File: src/rtl/booth_mul_issue_ctrl_pkg.sv
// Shared widths, defaults and helpers for the booth multiplier issue front-end.
// BOOTH_MUL_LAT is the single place the multiplier pipeline depth is set.
package booth_mul_issue_ctrl_pkg;

  localparam int unsigned BOOTH_MUL_LAT  = 5;
  localparam int unsigned FIFO_DEPTH_DEF = 8;
  localparam int unsigned TAG_W_DEF      = 4;
  localparam int unsigned DATA_W         = 32;
  localparam int unsigned PROD_W         = 64;
  localparam int unsigned PERF_W         = 32;

  // Saturating increment for event counters
  function automatic logic [PERF_W-1:0] sat_inc(input logic [PERF_W-1:0] v, input logic en);
    return (en && (v != '1)) ? v + PERF_W'(1) : v;
  endfunction

endpackage

File: src/rtl/booth_mul_issue_ctrl_if.sv
// Request/result/multiplier bus of booth_mul_issue_ctrl.
// Perf counter outputs exist only when BOOTH_MUL_PERF_EN is defined.
interface booth_mul_issue_ctrl_if
  import booth_mul_issue_ctrl_pkg::*;
#(
  parameter int unsigned TAG_W = TAG_W_DEF
);
  logic              flush;
  logic              in_valid;
  logic              in_ready;
  logic [DATA_W-1:0] in_a;
  logic [DATA_W-1:0] in_b;
  logic              in_hi;
  logic [TAG_W-1:0]  in_tag;
  logic [DATA_W-1:0] mul_a;
  logic [DATA_W-1:0] mul_b;
  logic [PROD_W-1:0] mul_result;
  logic              out_valid;
  logic              out_ready;
  logic [PROD_W-1:0] out_prod;
  logic [DATA_W-1:0] out_word;
  logic [TAG_W-1:0]  out_tag;
`ifdef BOOTH_MUL_PERF_EN
  logic [PERF_W-1:0] perf_issue;
  logic [PERF_W-1:0] perf_stall;
  logic [PERF_W-1:0] perf_bp;

  modport slave (
    input  flush, in_valid, in_a, in_b, in_hi, in_tag, mul_result, out_ready,
    output in_ready, mul_a, mul_b, out_valid, out_prod, out_word, out_tag,
           perf_issue, perf_stall, perf_bp
  );
  modport master (
    output flush, in_valid, in_a, in_b, in_hi, in_tag, mul_result, out_ready,
    input  in_ready, mul_a, mul_b, out_valid, out_prod, out_word, out_tag,
           perf_issue, perf_stall, perf_bp
  );
`else
  modport slave (
    input  flush, in_valid, in_a, in_b, in_hi, in_tag, mul_result, out_ready,
    output in_ready, mul_a, mul_b, out_valid, out_prod, out_word, out_tag
  );
  modport master (
    output flush, in_valid, in_a, in_b, in_hi, in_tag, mul_result, out_ready,
    input  in_ready, mul_a, mul_b, out_valid, out_prod, out_word, out_tag
  );
`endif
endinterface

File: src/rtl/booth_mul_issue_ctrl_res_fifo.sv
// booth_res_fifo: synchronous FIFO with a registered head entry and pointer-based
// full/empty flags (no occupancy counter). DEPTH must be a power of two.
module booth_res_fifo #(
  parameter int unsigned WIDTH = 69,
  parameter int unsigned DEPTH = 8
) (
  input  logic             clk,
  input  logic             rstn,
  input  logic             flush,
  input  logic             wr,
  input  logic [WIDTH-1:0] wdata,
  input  logic             rd,
  output logic [WIDTH-1:0] rdata,
  output logic             empty
);
  localparam int unsigned AW = (DEPTH > 1) ? $clog2(DEPTH) : 1;
  localparam int unsigned PW = AW + 1;

  logic [WIDTH-1:0] mem [DEPTH];
  logic [PW-1:0]    wr_ptr, rd_ptr;
  logic             head_vld;
  logic [WIDTH-1:0] head;
  logic             mem_empty, mem_full, pop, load, bypass, mem_wr, mem_rd;

  assign mem_empty = (wr_ptr == rd_ptr);
  assign mem_full  = (wr_ptr[AW] != rd_ptr[AW]) && (wr_ptr[AW-1:0] == rd_ptr[AW-1:0]);
  // Head refills from storage first, otherwise straight from the write port
  assign pop       = head_vld && rd;
  assign load      = !head_vld || pop;
  assign bypass    = load && mem_empty && wr;
  assign mem_wr    = wr && !bypass;
  assign mem_rd    = load && !mem_empty;

  always_ff @(posedge clk or negedge rstn) begin
    if (!rstn) begin
      wr_ptr   <= '0;
      rd_ptr   <= '0;
      head_vld <= 1'b0;
      head     <= '0;
    end else if (flush) begin
      wr_ptr   <= '0;
      rd_ptr   <= '0;
      head_vld <= 1'b0;
      head     <= '0;
    end else begin
      if (mem_wr) wr_ptr <= wr_ptr + PW'(1);
      if (mem_rd) rd_ptr <= rd_ptr + PW'(1);
      if (load) begin
        head_vld <= mem_rd || bypass;
        if (mem_rd)      head <= mem[rd_ptr[AW-1:0]];
        else if (bypass) head <= wdata;
      end
    end
  end

  always_ff @(posedge clk) begin
    if (mem_wr && !flush) mem[wr_ptr[AW-1:0]] <= wdata;
  end

  assign rdata = head;
  assign empty = !head_vld;

  // Upstream credits make a write into a full store impossible
  mem_no_overflow: assert property (@(posedge clk) disable iff (!rstn)
    !(mem_wr && mem_full && !mem_rd && !flush));

endmodule

File: src/rtl/booth_mul_issue_ctrl.sv
// Valid/ready front-end for the fixed-latency booth_multiplier: operand registers,
// in-flight tracking pipeline, credit counter and result FIFO. Optional BOOTH_MUL_PERF_EN.
module booth_mul_issue_ctrl
  import booth_mul_issue_ctrl_pkg::*;
#(
  parameter int unsigned MUL_LAT    = BOOTH_MUL_LAT,
  parameter int unsigned FIFO_DEPTH = FIFO_DEPTH_DEF,
  parameter int unsigned TAG_W      = TAG_W_DEF
) (
  input logic                  clk,
  input logic                  rstn,
  booth_mul_issue_ctrl_if.slave bus
);
  localparam int unsigned CNT_W = $clog2(FIFO_DEPTH + 1);
  localparam int unsigned ENT_W = PROD_W + 1 + TAG_W;

  logic              accept, pop, ready_q, out_hi;
  logic [CNT_W-1:0]  cnt_q, cnt_nxt;
  logic [DATA_W-1:0] mul_a_q, mul_b_q;
  logic [MUL_LAT:0]  vld_q, hi_q;
  logic [TAG_W-1:0]  tag_q [MUL_LAT+1];
  logic [ENT_W-1:0]  fifo_rdata;
  logic              fifo_empty;

  assign bus.in_ready = ready_q && !bus.flush;
  assign accept       = bus.in_valid && bus.in_ready;
  assign pop          = bus.out_valid && bus.out_ready && !bus.flush;

  // Credits cover both in-flight and buffered results
  always_comb begin
    cnt_nxt = cnt_q;
    if (bus.flush)           cnt_nxt = '0;
    else if (accept && !pop) cnt_nxt = cnt_q + CNT_W'(1);
    else if (!accept && pop) cnt_nxt = cnt_q - CNT_W'(1);
  end

  always_ff @(posedge clk or negedge rstn) begin
    if (!rstn) begin
      cnt_q   <= '0;
      ready_q <= 1'b1;
    end else begin
      cnt_q   <= cnt_nxt;
      ready_q <= (cnt_nxt < CNT_W'(FIFO_DEPTH));
    end
  end

  always_ff @(posedge clk or negedge rstn) begin
    if (!rstn) begin
      mul_a_q <= '0;
      mul_b_q <= '0;
    end else if (accept) begin
      mul_a_q <= bus.in_a;
      mul_b_q <= bus.in_b;
    end
  end

  assign bus.mul_a = mul_a_q;
  assign bus.mul_b = mul_b_q;

  // Stage 0 aligns with mul_a/mul_b; stage MUL_LAT aligns with mul_result
  always_ff @(posedge clk or negedge rstn) begin
    if (!rstn) begin
      vld_q <= '0;
      hi_q  <= '0;
      for (int i = 0; i <= int'(MUL_LAT); i++) tag_q[i] <= '0;
    end else begin
      vld_q    <= bus.flush ? '0 : {vld_q[MUL_LAT-1:0], accept};
      hi_q     <= {hi_q[MUL_LAT-1:0], bus.in_hi};
      tag_q[0] <= bus.in_tag;
      for (int i = 1; i <= int'(MUL_LAT); i++) tag_q[i] <= tag_q[i-1];
    end
  end

  booth_res_fifo #(
    .WIDTH (ENT_W),
    .DEPTH (FIFO_DEPTH)
  ) u_res_fifo (
    .clk   (clk),
    .rstn  (rstn),
    .flush (bus.flush),
    .wr    (vld_q[MUL_LAT]),
    .wdata ({bus.mul_result, hi_q[MUL_LAT], tag_q[MUL_LAT]}),
    .rd    (bus.out_ready),
    .rdata (fifo_rdata),
    .empty (fifo_empty)
  );

  assign {bus.out_prod, out_hi, bus.out_tag} = fifo_rdata;
  assign bus.out_valid = !fifo_empty;
  assign bus.out_word  = out_hi ? bus.out_prod[PROD_W-1:DATA_W] : bus.out_prod[DATA_W-1:0];

`ifdef BOOTH_MUL_PERF_EN
  logic [PERF_W-1:0] perf_issue_q, perf_stall_q, perf_bp_q;

  always_ff @(posedge clk or negedge rstn) begin
    if (!rstn) begin
      perf_issue_q <= '0;
      perf_stall_q <= '0;
      perf_bp_q    <= '0;
    end else if (bus.flush) begin
      perf_issue_q <= '0;
      perf_stall_q <= '0;
      perf_bp_q    <= '0;
    end else begin
      perf_issue_q <= sat_inc(perf_issue_q, accept);
      perf_stall_q <= sat_inc(perf_stall_q, bus.in_valid && !bus.in_ready);
      perf_bp_q    <= sat_inc(perf_bp_q, bus.out_valid && !bus.out_ready);
    end
  end

  assign bus.perf_issue = perf_issue_q;
  assign bus.perf_stall = perf_stall_q;
  assign bus.perf_bp    = perf_bp_q;
`endif

endmodule

File: src/flat_wrapper.sv
// flat-port wrapper written by rule: the top's interface ports become plain ports
module booth_mul_issue_ctrl_flat import booth_mul_issue_ctrl_pkg::*;
#(
  parameter int unsigned MUL_LAT    = BOOTH_MUL_LAT,
  parameter int unsigned FIFO_DEPTH = FIFO_DEPTH_DEF,
  parameter int unsigned TAG_W      = TAG_W_DEF
)
  (clk, rstn, bus_flush, bus_in_valid, bus_in_a, bus_in_b, bus_in_hi, bus_in_tag, bus_mul_result, bus_out_ready, bus_in_ready, bus_mul_a, bus_mul_b, bus_out_valid, bus_out_prod, bus_out_word, bus_out_tag);
  booth_mul_issue_ctrl_if #(.TAG_W(TAG_W)) bus_i ();
  input logic clk;
  input logic rstn;
  input wire logic [$bits(bus_i.flush)-1:0] bus_flush;
  input wire logic [$bits(bus_i.in_valid)-1:0] bus_in_valid;
  input wire logic [$bits(bus_i.in_a)-1:0] bus_in_a;
  input wire logic [$bits(bus_i.in_b)-1:0] bus_in_b;
  input wire logic [$bits(bus_i.in_hi)-1:0] bus_in_hi;
  input wire logic [$bits(bus_i.in_tag)-1:0] bus_in_tag;
  input wire logic [$bits(bus_i.mul_result)-1:0] bus_mul_result;
  input wire logic [$bits(bus_i.out_ready)-1:0] bus_out_ready;
  output wire logic [$bits(bus_i.in_ready)-1:0] bus_in_ready;
  output wire logic [$bits(bus_i.mul_a)-1:0] bus_mul_a;
  output wire logic [$bits(bus_i.mul_b)-1:0] bus_mul_b;
  output wire logic [$bits(bus_i.out_valid)-1:0] bus_out_valid;
  output wire logic [$bits(bus_i.out_prod)-1:0] bus_out_prod;
  output wire logic [$bits(bus_i.out_word)-1:0] bus_out_word;
  output wire logic [$bits(bus_i.out_tag)-1:0] bus_out_tag;
  assign bus_i.flush = bus_flush;
  assign bus_i.in_valid = bus_in_valid;
  assign bus_i.in_a = bus_in_a;
  assign bus_i.in_b = bus_in_b;
  assign bus_i.in_hi = bus_in_hi;
  assign bus_i.in_tag = bus_in_tag;
  assign bus_i.mul_result = bus_mul_result;
  assign bus_i.out_ready = bus_out_ready;
  assign bus_in_ready = bus_i.in_ready;
  assign bus_mul_a = bus_i.mul_a;
  assign bus_mul_b = bus_i.mul_b;
  assign bus_out_valid = bus_i.out_valid;
  assign bus_out_prod = bus_i.out_prod;
  assign bus_out_word = bus_i.out_word;
  assign bus_out_tag = bus_i.out_tag;
  booth_mul_issue_ctrl #(.MUL_LAT(MUL_LAT), .FIFO_DEPTH(FIFO_DEPTH), .TAG_W(TAG_W)) u_core (.clk(clk), .rstn(rstn), .bus(bus_i));
endmodule
File: config.mk
export PLATFORM = ihp-sg13g2
export DESIGN_NAME = booth_mul_issue_ctrl_flat
export DESIGN_NICKNAME = d
export VERILOG_FILES = /design/src/rtl/booth_mul_issue_ctrl_pkg.sv /design/src/rtl/booth_mul_issue_ctrl_if.sv /design/src/rtl/booth_mul_issue_ctrl_res_fifo.sv /design/src/rtl/booth_mul_issue_ctrl.sv /design/src/flat_wrapper.sv
export SDC_FILE = /design/constraint.sdc
export NUM_CORES = 1
export LEC_CHECK = 0
export ABC_CLOCK_PERIOD_IN_PS = 1650
export BUFFER_PORTS_ARGS = -buffer_cell sg13g2_buf_4
export CAP_MARGIN = 15
export CORE_ASPECT_RATIO = 0.6
export CORE_MARGIN = 25
export CORE_UTILIZATION = 59
export DETAILED_ROUTE_END_ITERATION = 7
export PLACE_DENSITY = 0.83
export SLEW_MARGIN = 10
export SYNTH_ARGS = -nofsm -noshare
export SYNTH_HDL_FRONTEND = slang
export SYNTH_HIERARCHICAL = 1
export SYNTH_SLANG_ARGS = --single-unit
File: constraint.sdc
create_clock -name clk -period 1.65 [get_ports clk]
set_input_delay 0.495 -clock clk [delete_from_list [all_inputs] [get_ports clk]]
set_output_delay 0.495 -clock clk [all_outputs]
set_load 0.005 [all_outputs]
==> results of run 1 <==
==> registers in the layout (all words and copies together), names as in the netlist, 6 cells and up <==
| name | flops |
|---|---|
| u_core/u_res_fifo/mem | 552 |
| u_core/u_res_fifo/rdata | 69 |
| u_core/bus.mul_a | 32 |
| u_core/bus.mul_b | 32 |
| u_core/tag_q | 24 |
| u_core/hi_q | 6 |
| u_core/vld_q | 6 |
==> cell families (layout without fill, tap and decap cells) <==
family | Yosys count | after routing
flops | 735 | 735
buf+inv | 326 | 903
mux | 796 | 796
xor+xnor | 6 | 6
simple gates | 203 | 203
other cells | 1 | 552
compound gates | 223 | 223
==> through the flow <==
step / cells / TNS (ns) / hold slack, ns / total power, mW
6_report: 3418 / 0 / 0.187 / 47.1
5_1_grt: 3418 / -0.00888 / 0.186 / 48.2
4_1_cts: 3415 / 0 / 0.181 / 47.1
3_5_place_dp: 3298 / -16.60 / 0.184 / 32.0
3_3_place_gp: 3296 / -10.13 / 0.184 / 31.9
2_1_floorplan: 2841 / 0 / 0.184 / 28.9
==> critical path, cell delays in order (launching register included) <==
cell	delay, ns
dfrbpq_1	0.23
buf_8	0.13
buf_2	0.23
buf_4	0.23
mux4_1	0.27
nor2b_1	0.09
a21oi_1	0.16
a221oi_1	0.11
==> cell type report <==
cell class | count | area (µm²)
fill | 3731 | 26200
multi-input combinational | 1228 | 21800
sequential | 735 | 36000
clock buffer | 113 | 5130
inverter | 74 | 403
clock inverter | 1 | 5.44
tie | 552 | 4010
timing repair buffer | 715 | 8580
==> routing by layer <==
metal   part of all wire, %  wire length (µm)  vias to the layer above
Metal1                    -                 -                    10800
Metal5                0.040                53                        -
Metal4                  3.1              4100                        9
Metal2                   53             69900                    10400
Metal3                   44             57600                      528
==> layout by cell type, fill, tap and decap left out, types with 2 or more instances in the layout <==
| cell | instances |
|---|---|
| dfrbpq_1 | 734 |
| mux2_1 | 657 |
| tiehi | 552 |
| buf_4 | 342 |
| buf_1 | 252 |
| mux4_1 | 138 |
| buf_16 | 116 |
| nor2b_1 | 81 |
| o21ai_1 | 79 |
| buf_2 | 78 |
| a21oi_1 | 76 |
| inv_1 | 75 |
| nand3b_1 | 70 |
| a221oi_1 | 68 |
| buf_8 | 40 |
| nor2_1 | 13 |
| nor3_1 | 6 |
| xnor2_1 | 6 |
| nand4_1 | 5 |
| nand2_1 | 5 |
| nand3_1 | 4 |
| and3_1 | 3 |
| and4_1 | 2 |
| or3_1 | 2 |
| nor4_1 | 2 |
| or2_1 | 2 |
| and2_1 | 2 |
==> timing repair <==
item | 4_1_cts | 5_1_grt
setup buffers | 3 | 3
setup endpoints to repair | 275 | 137
pin swaps | 3 | 4
gates resized for setup | 2 | 9
hold buffers | 0 | 0
==> power groups by stage <==
stage	sequential [mW]	combinational, mW	clock (mW)
6_report	26.2	5.79	15.2
5_1_grt	26.3	6.15	15.8
4_1_cts	26.2	5.72	15.2
3_5_place_dp	26.4	5.66	0
3_3_place_gp	26.3	5.52	0
2_1_floorplan	25.9	2.94	0
==> worst paths after layout <==
path,from,end,cells after the start
setup / recovery,u_core/u_res_fifo/rd_ptr[2]$_DFFE_PN0P_,u_core/u_res_fifo/rdata[33]$_DFFE_PN0P_,7
max in group asynchronous,rstn,u_core/bus.mul_b[1]$_DFFE_PN0P_,4
setup reg to reg,u_core/u_res_fifo/rd_ptr[2]$_DFFE_PN0P_,u_core/u_res_fifo/rdata[33]$_DFFE_PN0P_,7
min in group asynchronous,rstn,u_core/bus.mul_a[16]$_DFFE_PN0P_,1
hold / removal,u_core/hi_q[2]$_DFF_PN0_,u_core/hi_q[3]$_DFF_PN0_,0
hold reg to reg,u_core/hi_q[2]$_DFF_PN0_,u_core/hi_q[3]$_DFF_PN0_,0
==> flow_summary_export.csv, run 1 <==
group,metric,value,unit
synth,synth_area_per_cell,26.8,µm²
floorplanning,die_h,300,µm
sta,fin_crit_sh,97.4,%
sta,slew_headroom,85.8,%
critical_path,start_kind,"flip-flop",
cells_and_area,diodes,0,
power_and_ir_drop,sw_frac_of_total,18.4,%
cts,clk_latency,0.34,ns
grt,overflow,0,
synth,ys_types,34,
floorplanning,rows,65,
drt,drc,0,
drt,drt_wl_total,132,mm
grt,use_metal4,0.459,%
grt,grt_pass1_vias,23500,
sta,min_period,1.61,ns
cells_and_area,drive_gt1_share,17.1,%
power_and_ir_drop,peakVddDrop,20.5,mV
drt,drt-pass1-iter-count,5,
cts,cts_made_buffers,109,
synth,muxShareOfSynthArea,28.0,%
sta,fanout_violations,1,
critical_path,worst_setup_path_end_kind,"flip-flop",
cells_and_area,fin_nets,3553,
floorplanning,die_x,466,µm
power_and_ir_drop,powerDensity,621,mW/mm²
placement,io_buffers,303,
synth,synth_comb_area_leader,"multiplexers",
cts,cts_tree,"done",
outcome,status,"complete, but fails checks",
drt,vias,21700,
grt,use_metal2,29.1,%
floorplanning,core,0.102,mm²
critical_path,r2r_setup_slack,0.04,ns
critical_path,critPathKind,"flip-flop to flip-flop",
grt,grt_pass1_wl,193,mm
synth,synth-compound-area-share,3.90,%
power_and_ir_drop,pwr-share-comb,12.3,%
cells_and_area,fin_area,0.0759,mm²
sta,clock.fmax,622,MHz
synth,yosys-top-cells-area,"dfrbpq_1 (59%), mux2_1 (19%), mux4_1 (8.6%)",
synth,ys.flop_type,"dfrbpq_1",
sta,hold_viol_final,0,
synth,yosysSeqAreaShare,58.7,%
grt,grt_max_degree,17,
flow_run,maxCapViolCount,0,
cts,htreeDepth,4,
sta,worst_pin_slew,0.356,ns
drt,wl_per_cell,38.5,µm
floorplanning,die_area,0.140,mm²
cts,cts.sinks,735,
floorplanning,io_pins,304,
cts,clockBufferDepth,3,
synth,synth_top_area_share,58.7,%
floorplanning,start_util,60.0,%
critical_path,critical_path_required,1.84,ns
cts,root_buffer,"buf_16",
sta,worst_clock_skew,0.0101,ns
outcome,violations,"max-fanout violations",
worst_hold_path,hold_class,"flip-flop to flip-flop",
synth,syn_inst,2290,
grt,grt.busiest_layer,"Metal2",
placement,hpwlAfterDp,102,mm
placement,placed_cell_area,0.0707,mm²
synth,synth.most_common_cell,"dfrbpq_1",
power_and_ir_drop,cellLeakagePower,2290,nW
synth,post-synth-top-area-cell,"dfrbpq_1",
sta,final.setup.worst_slack,0.0429,ns
power_and_ir_drop,p_switching,8.66,mW
critical_path,cp_max_fo,8,
grt,antenna_found_initial,0,
power_and_ir_drop,internal_power,38.5,mW
cts,clk_pin_slew,0.03,ns
synth,syn-cell-area,0.0613,mm²
sta,setup_viol,0,
placement,dpl_worst_slack,-0.181,ns
drt,routed_via_density,6.36,
drt,ant_nets,0,
synth,synth-simple-area-share,3.47,%
sta,drv_slew,0,
cells_and_area,final_util,74.4,%
cells_and_area,area_growth,23.8,%
synth,yosys_warnings,5,
power_and_ir_drop,power.share.clock,32.2,%
floorplanning,taps,0,
synth,synthTopCellsByCount,"dfrbpq_1 (735), mux2_1 (657), mux4_1 (138)",
synth,ys_ff_latch,735,
grt,use_metal3,19.2,%
grt,grtUsageTotal,11.9,%
drt,detail_route.iter0.violations,1237,
placement,place_congestion,0.479,
power_and_ir_drop,p_seq_share,55.5,%
synth,synth_xor_area_share,0.142,%
critical_path,arrival,1.80,ns
Note: power is estimated with default switching activity, not from simulation.
==> run 2, diff against run 1 <==
--- a/config.mk
+++ b/config.mk
@@ -12,7 +12,7 @@
 export CORE_MARGIN = 25
 export CORE_UTILIZATION = 59
 export DETAILED_ROUTE_END_ITERATION = 7
-export PLACE_DENSITY = 0.83
+export PLACE_DENSITY_LB_ADDON = 0.2
 export SLEW_MARGIN = 10
 export SYNTH_ARGS = -nofsm -noshare
 export SYNTH_HDL_FRONTEND = slang
==> run 2 against run 1 <==
Net effect: maximum frequency rose by 0.66%; wire length fell by 2.1%; global-route usage fell by 0.16 points; total power barely moved; the run still ends with max-fanout violations unresolved; cell area rose by 0.52%; critical endpoint is now u_core/u_res_fifo/mem[3][63]$_DFFE_PP_.
==> flow_summary_export.csv, run 2 (synthesized netlist as in run 1, its figures left out) <==
group,metric,value,unit
outcome,status,"complete, but fails checks",
drt,wl_metal4,2.27,mm
cts,clockBufferDepth,3,
cts,cts_tree,"done",
sta,whs,0.191,ns
floorplanning,die_h,300,µm
cells_and_area,layout_common_cells,"dfrbpq_1 (735), mux2_1 (657), tiehi (552), buf_4 (327), buf_1 (247)",
critical_path,r2r_setup_slack,0.05,ns
floorplanning,io_pins,304,
critical_path,critical_path_required,1.87,ns
placement,placed_cell_area,0.0711,mm²
cells_and_area,fin_area,0.0763,mm²
cells_and_area,fin_nets,3557,
critical_path,start_kind,"flip-flop",
floorplanning,die_x,466,µm
floorplanning,die_area,0.140,mm²
sta,hold_viol_final,0,
critical_path,crit_family,"buffers and inverters",
cts,root_buffer,"buf_16",
sta,rsz0062_at_grt,"true",
critical_path,worst_setup_path_end_kind,"flip-flop",
sta,clock.fmax,626,MHz
cts,cts.sinks,735,
drt,detail_route.iter0.violations,1123,
placement,io_buffers,303,
cts,ctsHoldBuffers,0,
drt,wl_metal3,57.9,mm
critical_path,cp_max_fo,7,
sta,worst_clock_skew,0.0108,ns
critical_path,path_cells,"xnor2_1, nand4_1, buf_2, o21ai_1, buf_2, buf_8, buf_16, buf_2, mux2_1",
critical_path,slowest_stage,"dfrbpq_1",
drt,wl_metal2,68.6,mm
drt,routed_via_density,6.25,
critical_path,crit_buf_inv,5,
drt,wl_per_cell,37.6,µm
placement,hpwlAfterDp,99.9,mm
drt,drt_wl_total,129,mm
grt,grt_max_degree,17,
drt,ant_nets,0,
cells_and_area,layout.area.seq,0.0360,mm²
sta,final.setup.worst_slack,0.0535,ns
outcome,violations,"max-fanout violations",
drt,drc,0,
cells_and_area,drive_gt1_share,17.3,%
grt,overflow,0,
cts,clk_pin_slew,0.03,ns
cts,clk_latency,0.34,ns
cells_and_area,multi_input_area,0.0218,mm²
drt,drt-pass1-iter-count,5,
critical_path,arrival,1.82,ns
placement,dpl_worst_slack,-0.135,ns
sta,worst_pin_slew,0.426,ns
power_and_ir_drop,total_power,47.2,mW
grt,grtUsageTotal,11.8,%
grt,antenna_found_initial,0,
critical_path,critPathKind,"flip-flop to flip-flop",
cells_and_area,diodes,0,
cells_and_area,area_growth,24.5,%
sta,drv_slew,0,
sta,fanout_violations,1,
floorplanning,taps,0,
floorplanning,rows,65,
sta,min_period,1.60,ns
floorplanning,core,0.102,mm²
power_and_ir_drop,powerDensity,618,mW/mm²
sta,tns,0,ns
flow_run,maxCapViolCount,0,
drt,vias,21400,
cells_and_area,largest_reg_flops,552,
sta,slew_headroom,83.0,%
grt,grt_pass1_wl,190,mm
worst_hold_path,hold_class,"flip-flop to flip-flop",
sta,setup_viol,0,
power_and_ir_drop,peakVddDrop,10.1,mV
sta,fin_crit_sh,96.8,%
power_and_ir_drop,cellLeakagePower,2270,nW
critical_path,critical_path.max_stage_delay,0.25,ns
placement,place_congestion,0.479,
floorplanning,start_util,60.0,%
grt,grt_pass1_vias,23400,
cts,htreeDepth,4,
cells_and_area,fill_cells,3764,
critical_path,crit_top_cell,"buf_2",
cts,cts_made_buffers,109,
cells_and_area,layout_commonest_cell,"dfrbpq_1",
[run 2: cell types whose count changed in the layout (fill, tap and decap cells not counted), moves of 3 or more]
cell | before | now
buf_8 | 40 | 62
buf_4 | 342 | 327
buf_1 | 252 | 247
buf_16 | 116 | 119
[run 2: worst register-to-register path: stages (launching register included)]
cell and delay, ns:
dfrbpq_1 0.25, xnor2_1 0.15, nand4_1 0.15, buf_2 0.17
o21ai_1 0.13, buf_2 0.13, buf_8 0.11, buf_16 0.09
buf_2 0.12, mux2_1 0.18
[run 2: final timing paths]
path | startpoint | cells after the start | to
max | u_core/u_res_fifo/rd_ptr[2]$_DFFE_PN0P_ | 9 | u_core/u_res_fifo/mem[3][63]$_DFFE_PP_
min | u_core/tag_q[16]$_DFF_PN0_ | 0 | u_core/tag_q[12]$_DFF_PN0_
max reg2reg | u_core/u_res_fifo/rd_ptr[2]$_DFFE_PN0P_ | 9 | u_core/u_res_fifo/mem[3][63]$_DFFE_PP_
min reg2reg | u_core/tag_q[16]$_DFF_PN0_ | 0 | u_core/tag_q[12]$_DFF_PN0_
max in group asynchronous | rstn | 4 | u_core/tag_q[2]$_DFF_PN0_
min in group asynchronous | rstn | 2 | u_core/bus.mul_b[30]$_DFFE_PN0P_
[run 2: routing by layer]
layer | track usage [%] | part of all wire (%)
Metal5 | 0 | 0.045
Metal4 | 0.114 | 1.8
Metal3 | 19.5 | 45
Metal2 | 28.3 | 53
[run 2: layout make-up]
| type | instances | area share, % |
|---|---|---|
| Tie cell | 552 | 5.25 |
| Timing Repair Buffer | 719 | 11.8 |
| Multi-Input combinational cell | 1228 | 28.6 |
| Clock inverter | 1 | 0.00713 |
| Sequential cell | 735 | 47.2 |
| Inverter | 74 | 0.528 |
| Clock buffer | 113 | 6.71 |
[run 2: timing repair]
action	4_1_cts	5_1_grt
endpoints found under the setup margin	250	229
resized for setup	5	18
setup buffers	5	2
pin swaps	3	3
[run 2: where the power goes]
group | switching [mW] | internal (mW) | total, mW
clock | 5.25 | 9.94 | 15.2
combinational | 2.62 | 3.16 | 5.79
sequential | 0.794 | 25.4 | 26.2
[run 2: per-stage QoR]
| step | cells | util (%) |
|---|---|---|
| floorplan | 2841 | - |
| global placement | 3302 | 69.6 |
| detailed placement | 3302 | 69.6 |
| CTS | 3421 | 74.7 |
| global route | 3422 | 74.7 |
| finish | 3422 | 74.7 |
